File: config.mk
export PLATFORM = ihp-sg13g2
export DESIGN_NAME = karatsuba_seq_ctrl
export DESIGN_NICKNAME = d
export VERILOG_FILES = /design/src/rtl/karatsuba_seq_ctrl.sv
export SDC_FILE = /design/constraint.sdc
export NUM_CORES = 1
export LEC_CHECK = 0
export BUFFER_PORTS_ARGS = -buffer_cell sg13g2_buf_2
export CORE_AREA = 20 20 156 159
export DETAILED_ROUTE_END_ITERATION = 8
export DIE_AREA = 0 0 176 179
export PLACE_DENSITY = 0.81
export SLEW_MARGIN = 40
export SYNTH_ARGS = -nofsm -noshare
export SYNTH_HDL_FRONTEND = slang
export SYNTH_SLANG_ARGS = --single-unit
File: constraint.sdc
create_clock -name iClk -period 3.2 [get_ports iClk]
set_input_delay 0.48 -clock iClk [delete_from_list [all_inputs] [get_ports iClk]]
set_output_delay 0.48 -clock iClk [all_outputs]
set_load 0.03 [all_outputs]
File: src/rtl/karatsuba_seq_ctrl.sv
// ---------------------------------------------------------------------------
// karatsuba_seq_ctrl
//
// Sequential Karatsuba multiplier. It computes a full WIDTH x WIDTH unsigned
// product by running one (WIDTH/2+1)-bit multiplier three times, once for
// each partial product, and then recombining the three results.
//
// Ports
//   iClk    in   1          clock, rising edge
//   iRst    in   1          asynchronous active-high reset
//   iStart  in   1          start request, taken only while oBusy=0
//   iX      in   WIDTH      multiplicand, sampled on the accepting edge
//   iY      in   WIDTH      multiplier, sampled on the accepting edge
//   oBusy   out  1          high while an operation is in progress
//   oDone   out  1          one-cycle pulse when oO has just been updated
//   oO      out  2*WIDTH    registered product, held until the next oDone
//   oState  out  3          current controller state (debug visibility)
//
// Handshake: a start is accepted on any rising edge where iStart=1 and
// oBusy=0. No back-pressure exists. iStart while busy is dropped without
// effect. oDone marks the single cycle in which the new oO first appears,
// and oBusy is already low in that cycle, so a new start can be accepted on
// the following edge (one product every 5 cycles).
// ---------------------------------------------------------------------------

// Plain combinational unsigned multiplier that is shared by the controller.
module multiply #(
    parameter int W = 5
) (
    input  logic [W-1:0]   a,
    input  logic [W-1:0]   b,
    output logic [2*W-1:0] p
);
    assign p = a * b;
endmodule

module karatsuba_seq_ctrl #(
    parameter int WIDTH = 8
) (
    input  logic               iClk,
    input  logic               iRst,
    input  logic               iStart,
    input  logic [WIDTH-1:0]   iX,
    input  logic [WIDTH-1:0]   iY,
    output logic               oBusy,
    output logic               oDone,
    output logic [2*WIDTH-1:0] oO,
    output logic [2:0]         oState
);
    localparam int H = WIDTH / 2;
    localparam int P = 2 * WIDTH + 1;   // recombination width

    typedef enum logic [2:0] {
        IDLE = 3'd0,
        M0   = 3'd1,
        M2   = 3'd2,
        M1   = 3'd3,
        COMB = 3'd4
    } state_t;

    state_t state, state_next;

    // Latched operands and operand-half sums.
    logic [WIDTH-1:0]   x_q, y_q;
    logic [H:0]         sx_q, sy_q;

    // Partial products.
    logic [2*H-1:0]     z0_q, z2_q;
    logic [2*H+1:0]     zm_q;

    logic [2*WIDTH-1:0] o_q;
    logic               done_q;

    // Shared multiplier.
    logic [H:0]         mul_a, mul_b;
    logic [2*H+1:0]     mul_p;

    multiply #(.W(H + 1)) u_mul (
        .a (mul_a),
        .b (mul_b),
        .p (mul_p)
    );

    // Sums of operand halves, formed from the live inputs so they can be
    // captured on the same edge as the operands themselves.
    logic [H:0] sx_in, sy_in;
    assign sx_in = {1'b0, iX[WIDTH-1:H]} + {1'b0, iX[H-1:0]};
    assign sy_in = {1'b0, iY[WIDTH-1:H]} + {1'b0, iY[H-1:0]};

    // Next state.
    always_comb begin
        state_next = state;
        case (state)
            IDLE:    if (iStart) state_next = M0;
            M0:      state_next = M2;
            M2:      state_next = M1;
            M1:      state_next = COMB;
            COMB:    state_next = IDLE;
            default: state_next = IDLE;
        endcase
    end

    // Multiplier input mux, selected purely by state.
    always_comb begin
        mul_a = '0;
        mul_b = '0;
        case (state)
            M0: begin
                mul_a = {1'b0, x_q[H-1:0]};
                mul_b = {1'b0, y_q[H-1:0]};
            end
            M2: begin
                mul_a = {1'b0, x_q[WIDTH-1:H]};
                mul_b = {1'b0, y_q[WIDTH-1:H]};
            end
            M1: begin
                mul_a = sx_q;
                mul_b = sy_q;
            end
            default: begin
                mul_a = '0;
                mul_b = '0;
            end
        endcase
    end

    // Recombination: Z2<<2H + (Zm-Z2-Z0)<<H + Z0, one bit wider than the
    // product. The middle term can never go negative, and the final sum
    // fits in 2*WIDTH bits, so the top bit is simply dropped.
    logic [P-1:0] z0_e, z2_e, zm_e, mid, sum;
    logic         unused_sum_msb;

    always_comb begin
        z0_e = {{(P - 2*H){1'b0}}, z0_q};
        z2_e = {{(P - 2*H){1'b0}}, z2_q};
        zm_e = {{(P - 2*H - 2){1'b0}}, zm_q};
        mid  = zm_e - z2_e - z0_e;
        sum  = (z2_e << (2*H)) + (mid << H) + z0_e;
    end
    assign unused_sum_msb = sum[P-1];

    // State register.
    always_ff @(posedge iClk or posedge iRst) begin
        if (iRst) state <= IDLE;
        else      state <= state_next;
    end

    // Datapath registers.
    always_ff @(posedge iClk or posedge iRst) begin
        if (iRst) begin
            x_q    <= '0;
            y_q    <= '0;
            sx_q   <= '0;
            sy_q   <= '0;
            z0_q   <= '0;
            z2_q   <= '0;
            zm_q   <= '0;
            o_q    <= '0;
            done_q <= 1'b0;
        end else begin
            done_q <= 1'b0;
            case (state)
                IDLE: begin
                    if (iStart) begin
                        x_q  <= iX;
                        y_q  <= iY;
                        sx_q <= sx_in;
                        sy_q <= sy_in;
                    end
                end
                M0:   z0_q <= mul_p[2*H-1:0];
                M2:   z2_q <= mul_p[2*H-1:0];
                M1:   zm_q <= mul_p;
                COMB: begin
                    o_q    <= sum[2*WIDTH-1:0];
                    done_q <= 1'b1;
                end
                default: ;
            endcase
        end
    end

    assign oBusy  = (state != IDLE);
    assign oDone  = done_q;
    assign oO     = o_q;
    assign oState = state;

endmodule

==> results.py, run 1 <==
metrics = {
    "run_status": {
        "status": "complete, but fails checks",
        "violations": "fanout limit",
    },
    "grt": {
        "grt.total_usage": 0.0754,
        "grt_pass1_wl_mm": 28.2,
        "grt_max_degree": 17,
        "antenna_found_initial": 0,
        "overflow": 0,
        "grt_pass1_vias": 4638,
    },
    "synth": {
        "yosys_register_bits": 72,
        "postSynthNetCount": 710,
        "netlist_area_um2": 9890,
        "yosys.cell_types.count": 34,
        "netlist_instances": 691,
        "yosysSeqAreaShare": 0.357,
        "synth.avg_cell_area_um2": 14.3,
        "yosys_warnings": 1,
    },
    "clock_network": {
        "postCtsHoldBufs": 0,
        "cts_num_sinks": 72,
        "cts_made_buffers": 17,
        "clkLatencyLatePin_ns": 0.33,
        "clockBufferDepth": 2,
        "cts_resized": 0,
        "post_cts.repair.setup_buffers": 0,
        "h-tree-depth": 4,
        "cts_tree": "built",
        "cts_root_buffer": "buf_4",
        "clkTransAtPathRegs_ns": 0.03,
    },
    "worst_setup_path": {
        "end_kind": "flip-flop",
        "cp_top_family": "compound AO/OA/AOI/OAI gates",
        "r2r-end": "oO[15]",
        "start_kind": "flip-flop",
        "cp_common_cell": "a221oi_1",
        "cp.required_ns": 3.41,
        "r2r-start": "z2_q[0]",
        "cp.arrival_ns": 3.14,
        "r2r_cells": 14,
        "path_cells": "nor2b_2 -> a221oi_1 -> o21ai_1 -> a21o_1 -> nand4_1 -> and4_1 -> and2_1 -> a221oi_1 -> a221oi_1 -> o21ai_1 -> a22oi_1 -> nor4_2 -> mux2_1 -> or4_1",
        "crit_type": "reg2reg",
        "cpPeakStageDelay_ns": 0.27,
        "r2r_slack_ns": 0.28,
        "crit_fanout": 7,
        "cp_num_buf_inv": 0,
        "slowest_stage": "o21ai_1",
    },
    "floorplan": {
        "fp-row-count": 36,
        "die_area_um2": 31500,
        "tap_cells": 0,
        "die-height_um": 179,
        "io_pins": 40,
        "die_w_um": 176,
        "start_util": 0.535,
        "core_area_um2": 18500,
    },
    "timing": {
        "worst_pin_slew_ns": 0.474,
        "fin_tns_setup_ns": 0,
        "clock.fmax_ghz": 0.342,
        "maxSlewHeadroom": 0.811,
        "rsz0062_at_grt": "no",
        "clock_skew_ns": 0.00554,
        "fin_ws_ns": 0.277,
        "final.min_clock_period_ns": 2.92,
        "drv_fanout": 1,
        "hold_viol": 0,
        "finalSetupViolCount": 0,
        "slew_violations": 0,
        "finalCritPeriodShare": 0.913,
    },
    "place": {
        "post-dp-hpwl_mm": 13.9,
        "place.gp.congestion": 0.497,
        "dp.cells": 730,
        "place_area_um2": 10200,
        "numPortBuffers": 39,
        "pre_cts_slack_ns": 0.231,
    },
    "route": {
        "drc": 0,
        "dr.pass1.iters": 4,
        "drtIter0Drc": 312,
        "wl_per_cell_um": 22.8,
        "drt-total-wl_mm": 17.2,
        "viasPerCell": 6.58,
        "postRouteAntennaNets": 0,
        "vias": 4976,
    },
    "hold_path": {
        "min_from": "oO[6]",
        "whs_path_depth": 2,
        "hold_end": "oO[6]",
        "hp-class": "reg2reg",
    },
    "layout": {
        "syn_to_final_growth_pct": 7.39,
        "nNetsFinal": 769,
        "final_area_um2": 10600,
        "final_cells": 756,
        "final_cell_mix": "74 x nand2_1, 72 x dfrbpq_1, 70 x o21ai_1",
        "drive_above_1_share": 0.0886,
        "layout_commonest_cell": "nand2_1",
        "antenna_cells": 0,
    },
    "job": {
        "maxCapViolations": 0,
    },
}
sequential cells by signal, indices dropped and copies added, names as in the netlist:
register  flops
oState        3
oDone         1
x_q           8
z2_q          8
sy_q          5
zm_q         10
sx_q          5
oO           16
y_q           8
z0_q          8
worst reg2reg max path: stages, from the launching register on:
cell      delay, ns
dfrbpq_1       0.24
nor2b_2        0.18
a221oi_1       0.15
o21ai_1        0.27
a21o_1         0.22
nand4_1        0.16
and4_1         0.16
and2_1         0.09
a221oi_1       0.22
a221oi_1       0.13
o21ai_1        0.24
a22oi_1        0.17
nor4_2         0.19
mux2_1         0.20
or4_1          0.19
routing by layer:
metal / vias up / wire length (µm) / global-route usage
Metal1: 2571 / - / -
Metal2: 2191 / 9470 / 0.210
Metal3: 212 / 6820 / 0.105
Metal4: 2 / 952 / 0
Metal5: - / 11 / 0
final cells by class:
cell class | instances | area (µm²)
Clock buffer | 17 | 392
Clock inverter | 8 | 43.5
Fill cell | 1005 | 7860
Inverter | 25 | 136
Multi-Input combinational cell | 555 | 5880
Sequential cell | 72 | 3530
Timing Repair Buffer | 79 | 646
kinds of logic after synthesis:
group	after synthesis	synth area share
mux	42	0.0770
xor+xnor	74	0.109
simple gates	283	0.249
compound gates	156	0.160
buf+inv	64	0.0492
flops	72	0.357
cell usage after synthesis:
cell type,number,share of area
buf_2,7,0.0064
nand3b_1,3,0.0039
buf_8,2,0.0048
nor2b_2,1,0.0013
or3_2,2,0.0029
o21ai_1,70,0.064
nor2b_1,23,0.021
nand2_1,74,0.054
a221oi_1,11,0.016
nor4_1,3,0.0033
a22oi_1,25,0.027
or4_1,4,0.0059
nand3_1,20,0.018
or2_2,2,0.0022
xor2_1,18,0.026
or3_1,5,0.0064
mux2_1,42,0.077
a21oi_1,35,0.032
nor3_1,23,0.021
xnor2_1,56,0.082
and4_1,5,0.0073
dfrbpq_1,72,0.36
a21o_1,11,0.014
nor2_1,64,0.047
buf_4,3,0.0044
nand4_1,6,0.0066
nand2b_1,17,0.016
or2_1,15,0.014
buf_1,27,0.020
inv_1,25,0.014
and3_1,5,0.0064
and2_1,10,0.0092
a21oi_2,4,0.0059
nor4_2,1,0.0022
metrics by stage:
stage                     utilization  hold slack [ns]
after floorplan                     -            0.262
after global placement          0.551            0.270
after detailed placement        0.551            0.275
after CTS                       0.574            0.285
after global routing            0.575            0.297
final                           0.575            0.283
how the worst max path moves through the flow:
stage / start / to / slack, ns / cells after the start
after CTS: z2_q[0] / oO[15] / 0.22 / 14
after global routing: z2_q[0] / oO[15] / 0.10 / 14
after detailed placement: z2_q[0] / oO[15] / 0.23 / 14
after global placement: z2_q[0] / oO[15] / 0.37 / 14
after floorplan: z2_q[0] / oO[15] / 0.69 / 16
final: z2_q[0] / oO[15] / 0.28 / 14
Power of run 1 is left out: the tool's default activity adds up to more than one toggle a clock period on the data nets, which glitch-free logic cannot reach.
==> run 2: changes to the inputs <==
--- a/config.mk
+++ b/config.mk
@@ -10,6 +10,7 @@
 export DETAILED_ROUTE_END_ITERATION = 8
 export DIE_AREA = 0 0 176 179
 export PLACE_DENSITY = 0.81
+export REMOVE_ABC_BUFFERS = 1
 export SLEW_MARGIN = 40
 export SYNTH_ARGS = -nofsm -noshare
 export SYNTH_HDL_FRONTEND = slang
==> run 2 against run 1 <==
  * The flow still finishes with violations (fanout limit)
  * Final cell count did not move
  * Critical path depth is 1 higher
  * Utilization stayed put
  * Flip-flop and latch count unchanged
  * Global-route usage about the same
  * Sequential share of layout area unchanged
  * Non-clock buffer count is the same
==> results.py, run 2 (synthesized netlist as in run 1, its figures left out) <==
metrics = {
    "run_status": {
        "status": "complete, but fails checks",
        "violations": "fanout limit",
    },
    "clock_network": {
        "post_cts.repair.setup_buffers": 0,
        "clkTransAtPathRegs_ns": 0.04,
        "cts_num_sinks": 72,
        "cts_made_buffers": 17,
        "clkLatencyLatePin_ns": 0.33,
        "cts_tree": "built",
        "cts_resized": 0,
        "cts_root_buffer": "buf_4",
        "h-tree-depth": 4,
        "postCtsHoldBufs": 0,
        "clockBufferDepth": 2,
    },
    "floorplan": {
        "io_pins": 40,
        "core_area_um2": 18500,
        "fp-row-count": 36,
        "die_area_um2": 31500,
        "start_util": 0.535,
        "die-height_um": 179,
        "die_w_um": 176,
        "tap_cells": 0,
    },
    "route": {
        "drt-total-wl_mm": 17.0,
        "metal4_length_um": 938,
        "vias": 4922,
        "wl_metal3_mm": 6.66,
        "postRouteAntennaNets": 0,
        "drtIter0Drc": 330,
        "wl_per_cell_um": 22.5,
        "drc": 0,
        "dr.pass1.iters": 4,
        "drt-metal2-wl_mm": 9.36,
        "viasPerCell": 6.51,
    },
    "grt": {
        "grt.total_usage": 0.0750,
        "grt_max_degree": 17,
        "grt_pass1_wl_mm": 28.0,
        "antenna_found_initial": 0,
        "grt_pass1_vias": 4688,
        "overflow": 0,
    },
    "layout": {
        "post-route-util": 0.575,
        "syn_to_final_growth_pct": 7.39,
        "layout_commonest_cell": "nand2_1",
        "antenna_cells": 0,
        "largest_register_ff_count": 16,
        "final_cell_mix": "74 x nand2_1, 72 x dfrbpq_1, 70 x o21ai_1",
        "nNetsFinal": 769,
        "fill_cells": 994,
        "final_area_um2": 10600,
        "drive_above_1_share": 0.0886,
        "final_cells": 756,
    },
    "timing": {
        "hold_viol": 0,
        "fin_tns_setup_ns": 0,
        "slew_violations": 0,
        "worst_pin_slew_ns": 0.450,
        "maxSlewHeadroom": 0.821,
        "rsz0062_at_grt": "no",
        "finalCritPeriodShare": 0.911,
        "drv_fanout": 1,
        "clock.fmax_ghz": 0.343,
        "clock_skew_ns": 0.00753,
        "finalSetupViolCount": 0,
        "final.min_clock_period_ns": 2.91,
    },
    "place": {
        "place_area_um2": 10200,
        "numPortBuffers": 39,
        "dp.cells": 729,
        "place.gp.congestion": 0.498,
        "post-dp-hpwl_mm": 13.5,
    },
    "worst_setup_path": {
        "end_kind": "flip-flop",
        "cpPeakStageDelay_ns": 0.25,
        "crit_fanout": 8,
        "crit_type": "reg2reg",
        "cp.arrival_ns": 3.12,
        "path_cells": "nor2b_2 -> a221oi_1 -> o21ai_1 -> a21oi_2 -> or4_1 -> a221oi_1 -> a221oi_1 -> buf_1 -> or3_1 -> a22oi_1 -> a21o_1 -> a22oi_1 -> nor4_2 -> mux2_1 -> or4_1",
        "slowest_stage": "dfrbpq_1",
        "cp.required_ns": 3.41,
        "cp_common_cell": "a221oi_1",
        "start_kind": "flip-flop",
    },
    "job": {
        "maxCapViolations": 0,
    },
    "hold_path": {
        "hp-class": "reg2reg",
    },
}
## run 2: cell counts in the layout (fill, tap and decap cells not counted)
Identical to the previous run, type by type.
## run 2: area by class of cell
cell class / count / area [µm²] / area share
Timing Repair Buffer: 79 / 646 / 0.0608
Sequential cell: 72 / 3530 / 0.332
Inverter: 25 / 136 / 0.0128
Clock inverter: 8 / 43.5 / 0.00410
Clock buffer: 17 / 392 / 0.0369
Multi-Input combinational cell: 555 / 5880 / 0.553
## run 2: layer usage
layer	GRT usage	part of all wire
Metal5	0	0.0027
Metal3	0.103	0.39
Metal2	0.207	0.55
Metal4	0.00383	0.055
## run 2: worst max-delay path: cells and delay by family, from the launching register on
family	cells	cell delay (ns)
compound gates	8	1.26
buf+inv	1	0.17
flops	1	0.25
mux	1	0.19
simple gates	5	0.93
## run 2: path summary, 6_finish.rpt
| check | from | end | slack, ns | depth (start not counted) |
|---|---|---|---|---|
| setup reg to reg | z2_q[0] | oO[15] | 0.29 | 15 |
| hold reg to reg | sx_q[2] | sx_q[2] | 0.28 | 2 |
| min in group asynchronous | iRst | oO[5] | 0.58 | 3 |
| setup / recovery | z2_q[0] | oO[15] | 0.29 | 15 |
| hold / removal | sx_q[2] | sx_q[2] | 0.28 | 2 |
| max in group asynchronous | iRst | oO[15] | 2.11 | 5 |
## run 2: per-stage QoR
stage / worst slack (ns) / hold WS, ns
2_1_floorplan: 0.470 / 0.262
3_3_place_gp: 0.441 / 0.271
3_5_place_dp: 0.289 / 0.276
4_1_cts: 0.266 / 0.287
5_1_grt: 0.0852 / 0.297
6_report: 0.286 / 0.285
Power of run 2 is left out for the same reason.
==> run 3: changes to the inputs <==
--- a/config.mk
+++ b/config.mk
@@ -6,10 +6,10 @@
 export NUM_CORES = 1
 export LEC_CHECK = 0
 export BUFFER_PORTS_ARGS = -buffer_cell sg13g2_buf_2
-export CORE_AREA = 20 20 156 159
+export CORE_AREA = 20 20 195 128
 export DETAILED_ROUTE_END_ITERATION = 8
-export DIE_AREA = 0 0 176 179
-export PLACE_DENSITY = 0.81
+export DIE_AREA = 0 0 215 148
+export PLACE_DENSITY = 0.82
 export REMOVE_ABC_BUFFERS = 1
 export SLEW_MARGIN = 40
 export SYNTH_ARGS = -nofsm -noshare
==> run 3 against run 2 <==
  * The run still ends with fanout limit unresolved
  * Flip-flop and latch count did not move
  * Setup slack worse by 0.17 ns
  * Via count grew 4.8%
  * Sequential share of layout area shrank 1.1 points
  * Critical path depth down 1
  * First-iteration DRC count rose by 24%
  * Final cell count shrank 0.13%
  * Global-route usage up 0.76 points
  * Final area up 3.3%
==> results.py, run 3 (synthesized netlist as in run 1, its figures left out) <==
metrics = {
    "timing": {
        "slew_violations": 0,
        "finalCritPeriodShare": 0.963,
        "final.min_clock_period_ns": 3.08,
        "fin_tns_setup_ns": 0,
        "clock_skew_ns": 0.00659,
        "clock.fmax_ghz": 0.324,
        "maxSlewHeadroom": 0.822,
        "drv_fanout": 1,
        "hold_viol": 0,
        "rsz0062_at_grt": "yes",
        "worst_pin_slew_ns": 0.446,
        "finalSetupViolCount": 0,
        "whs_ns": 0.280,
    },
    "clock_network": {
        "clkLatencyLatePin_ns": 0.29,
        "cts_made_buffers": 17,
        "h-tree-depth": 4,
        "clockBufferDepth": 2,
        "cts_tree": "built",
        "cts_root_buffer": "buf_8",
        "cts_num_sinks": 72,
        "clkTransAtPathRegs_ns": 0.03,
    },
    "worst_setup_path": {
        "crit_fanout": 7,
        "cp.arrival_ns": 3.25,
        "r2r-end": "oO[15]",
        "end_kind": "flip-flop",
        "crit_type": "reg2reg",
        "r2r_slack_ns": 0.12,
        "cp.required_ns": 3.37,
        "r2r-start": "z2_q[0]",
        "r2r_cells": 14,
        "start_kind": "flip-flop",
        "setup.worst_path.start": "z2_q[0]",
    },
    "route": {
        "metal4_length_mm": 1.04,
        "postRouteAntennaNets": 0,
        "highest_layer": "Metal5",
        "wl_per_cell_um": 25.9,
        "viasPerCell": 6.83,
        "dr.pass1.iters": 5,
        "drt-metal2-wl_mm": 9.47,
        "wl_metal3_mm": 8.96,
        "vias": 5157,
        "drc": 0,
        "drtIter0Drc": 410,
        "drt-total-wl_mm": 19.5,
    },
    "layout": {
        "largest_register_ff_count": 16,
        "nNetsFinal": 768,
        "syn_to_final_growth_pct": 11.0,
        "final_cell_mix": "74 x nand2_1, 72 x dfrbpq_1, 70 x o21ai_1",
        "drive_above_1_share": 0.0887,
        "layout_commonest_cell": "nand2_1",
        "post-route-util": 0.615,
        "antenna_cells": 0,
        "final_cells": 755,
    },
    "floorplan": {
        "fp-row-count": 27,
        "die-height_um": 148,
        "die_w_um": 215,
        "die_area_um2": 31800,
        "core_area_um2": 17800,
        "tap_cells": 0,
        "start_util": 0.555,
        "io_pins": 40,
    },
    "grt": {
        "grt_max_degree": 17,
        "grt_pass1_wl_mm": 31.4,
        "grt_pass1_vias": 5119,
        "antenna_found_initial": 0,
        "grt.total_usage": 0.0827,
        "overflow": 0,
    },
    "hold_path": {
        "min_from": "sy_q[0]",
        "hp-class": "reg2reg",
        "hold_end": "sy_q[0]",
        "whs_path_depth": 2,
    },
    "place": {
        "place.gp.congestion": 0.492,
        "dp.cells": 728,
        "numPortBuffers": 39,
        "post-dp-hpwl_mm": 15.2,
    },
    "run_status": {
        "status": "complete, but fails checks",
        "violations": "fanout limit",
    },
    "job": {
        "maxCapViolations": 0,
    },
}
-- run 3: cell types whose count changed in the layout (fill, tap and decap cells not counted), sizes merged --
cell  previous run  this run
buf             96        95
-- run 3: cell type report --
| type | instances | area (µm²) |
|---|---|---|
| clock buffers | 17 | 749 |
| clock inverters | 8 | 43.5 |
| fillers | 936 | 6860 |
| inverters | 25 | 136 |
| multi-input cells | 555 | 5880 |
| flip-flops and latches | 72 | 3530 |
| repair buffers | 78 | 637 |
-- run 3: how the worst max path moves through the flow --
stage / endpoint / slack [ns]
CTS: oO[15] / 0.07
detailed placement: oO[15] / 0.11
global route: oO[15] / -0.009
global placement: oO[15] / 0.37
floorplan: oO[15] / 0.47
finish: oO[15] / 0.12
-- run 3: critical path: stages, from the launching register on --
cell      delay [ns]
dfrbpq_1        0.24
nor2b_2         0.18
a221oi_1        0.15
o21ai_1         0.28
a21o_1          0.22
nand4_1         0.18
and4_1          0.17
and2_1          0.10
a221oi_1        0.21
a221oi_1        0.14
o21ai_1         0.31
a21oi_1         0.21
nor4_2          0.18
mux2_1          0.19
or4_1           0.19
-- run 3: metal layers --
layer   vias to the layer above  GRT usage
Metal5                        -          0
Metal4                       14    0.00281
Metal3                      213      0.138
Metal2                     2371      0.196
Metal1                     2559          -
-- run 3: through the flow --
| stage | setup WS, ns | cell area (µm²) |
|---|---|---|
| floorplan | 0.470 | 9540 |
| global placement | 0.365 | 10200 |
| detailed placement | 0.113 | 10200 |
| CTS | 0.0738 | 11000 |
| global route | -0.00902 | 11000 |
| finish | 0.117 | 11000 |
-- run 3: what timing repair did --
| item | 4_1_cts | 5_1_grt |
|---|---|---|
| hold buffers | 0 | 0 |
| setup buffers | 0 | 2 |
| endpoints found under the setup margin | 0 | 5 |
| resized for setup | 0 | 1 |
Power of run 3 is left out for the same reason.
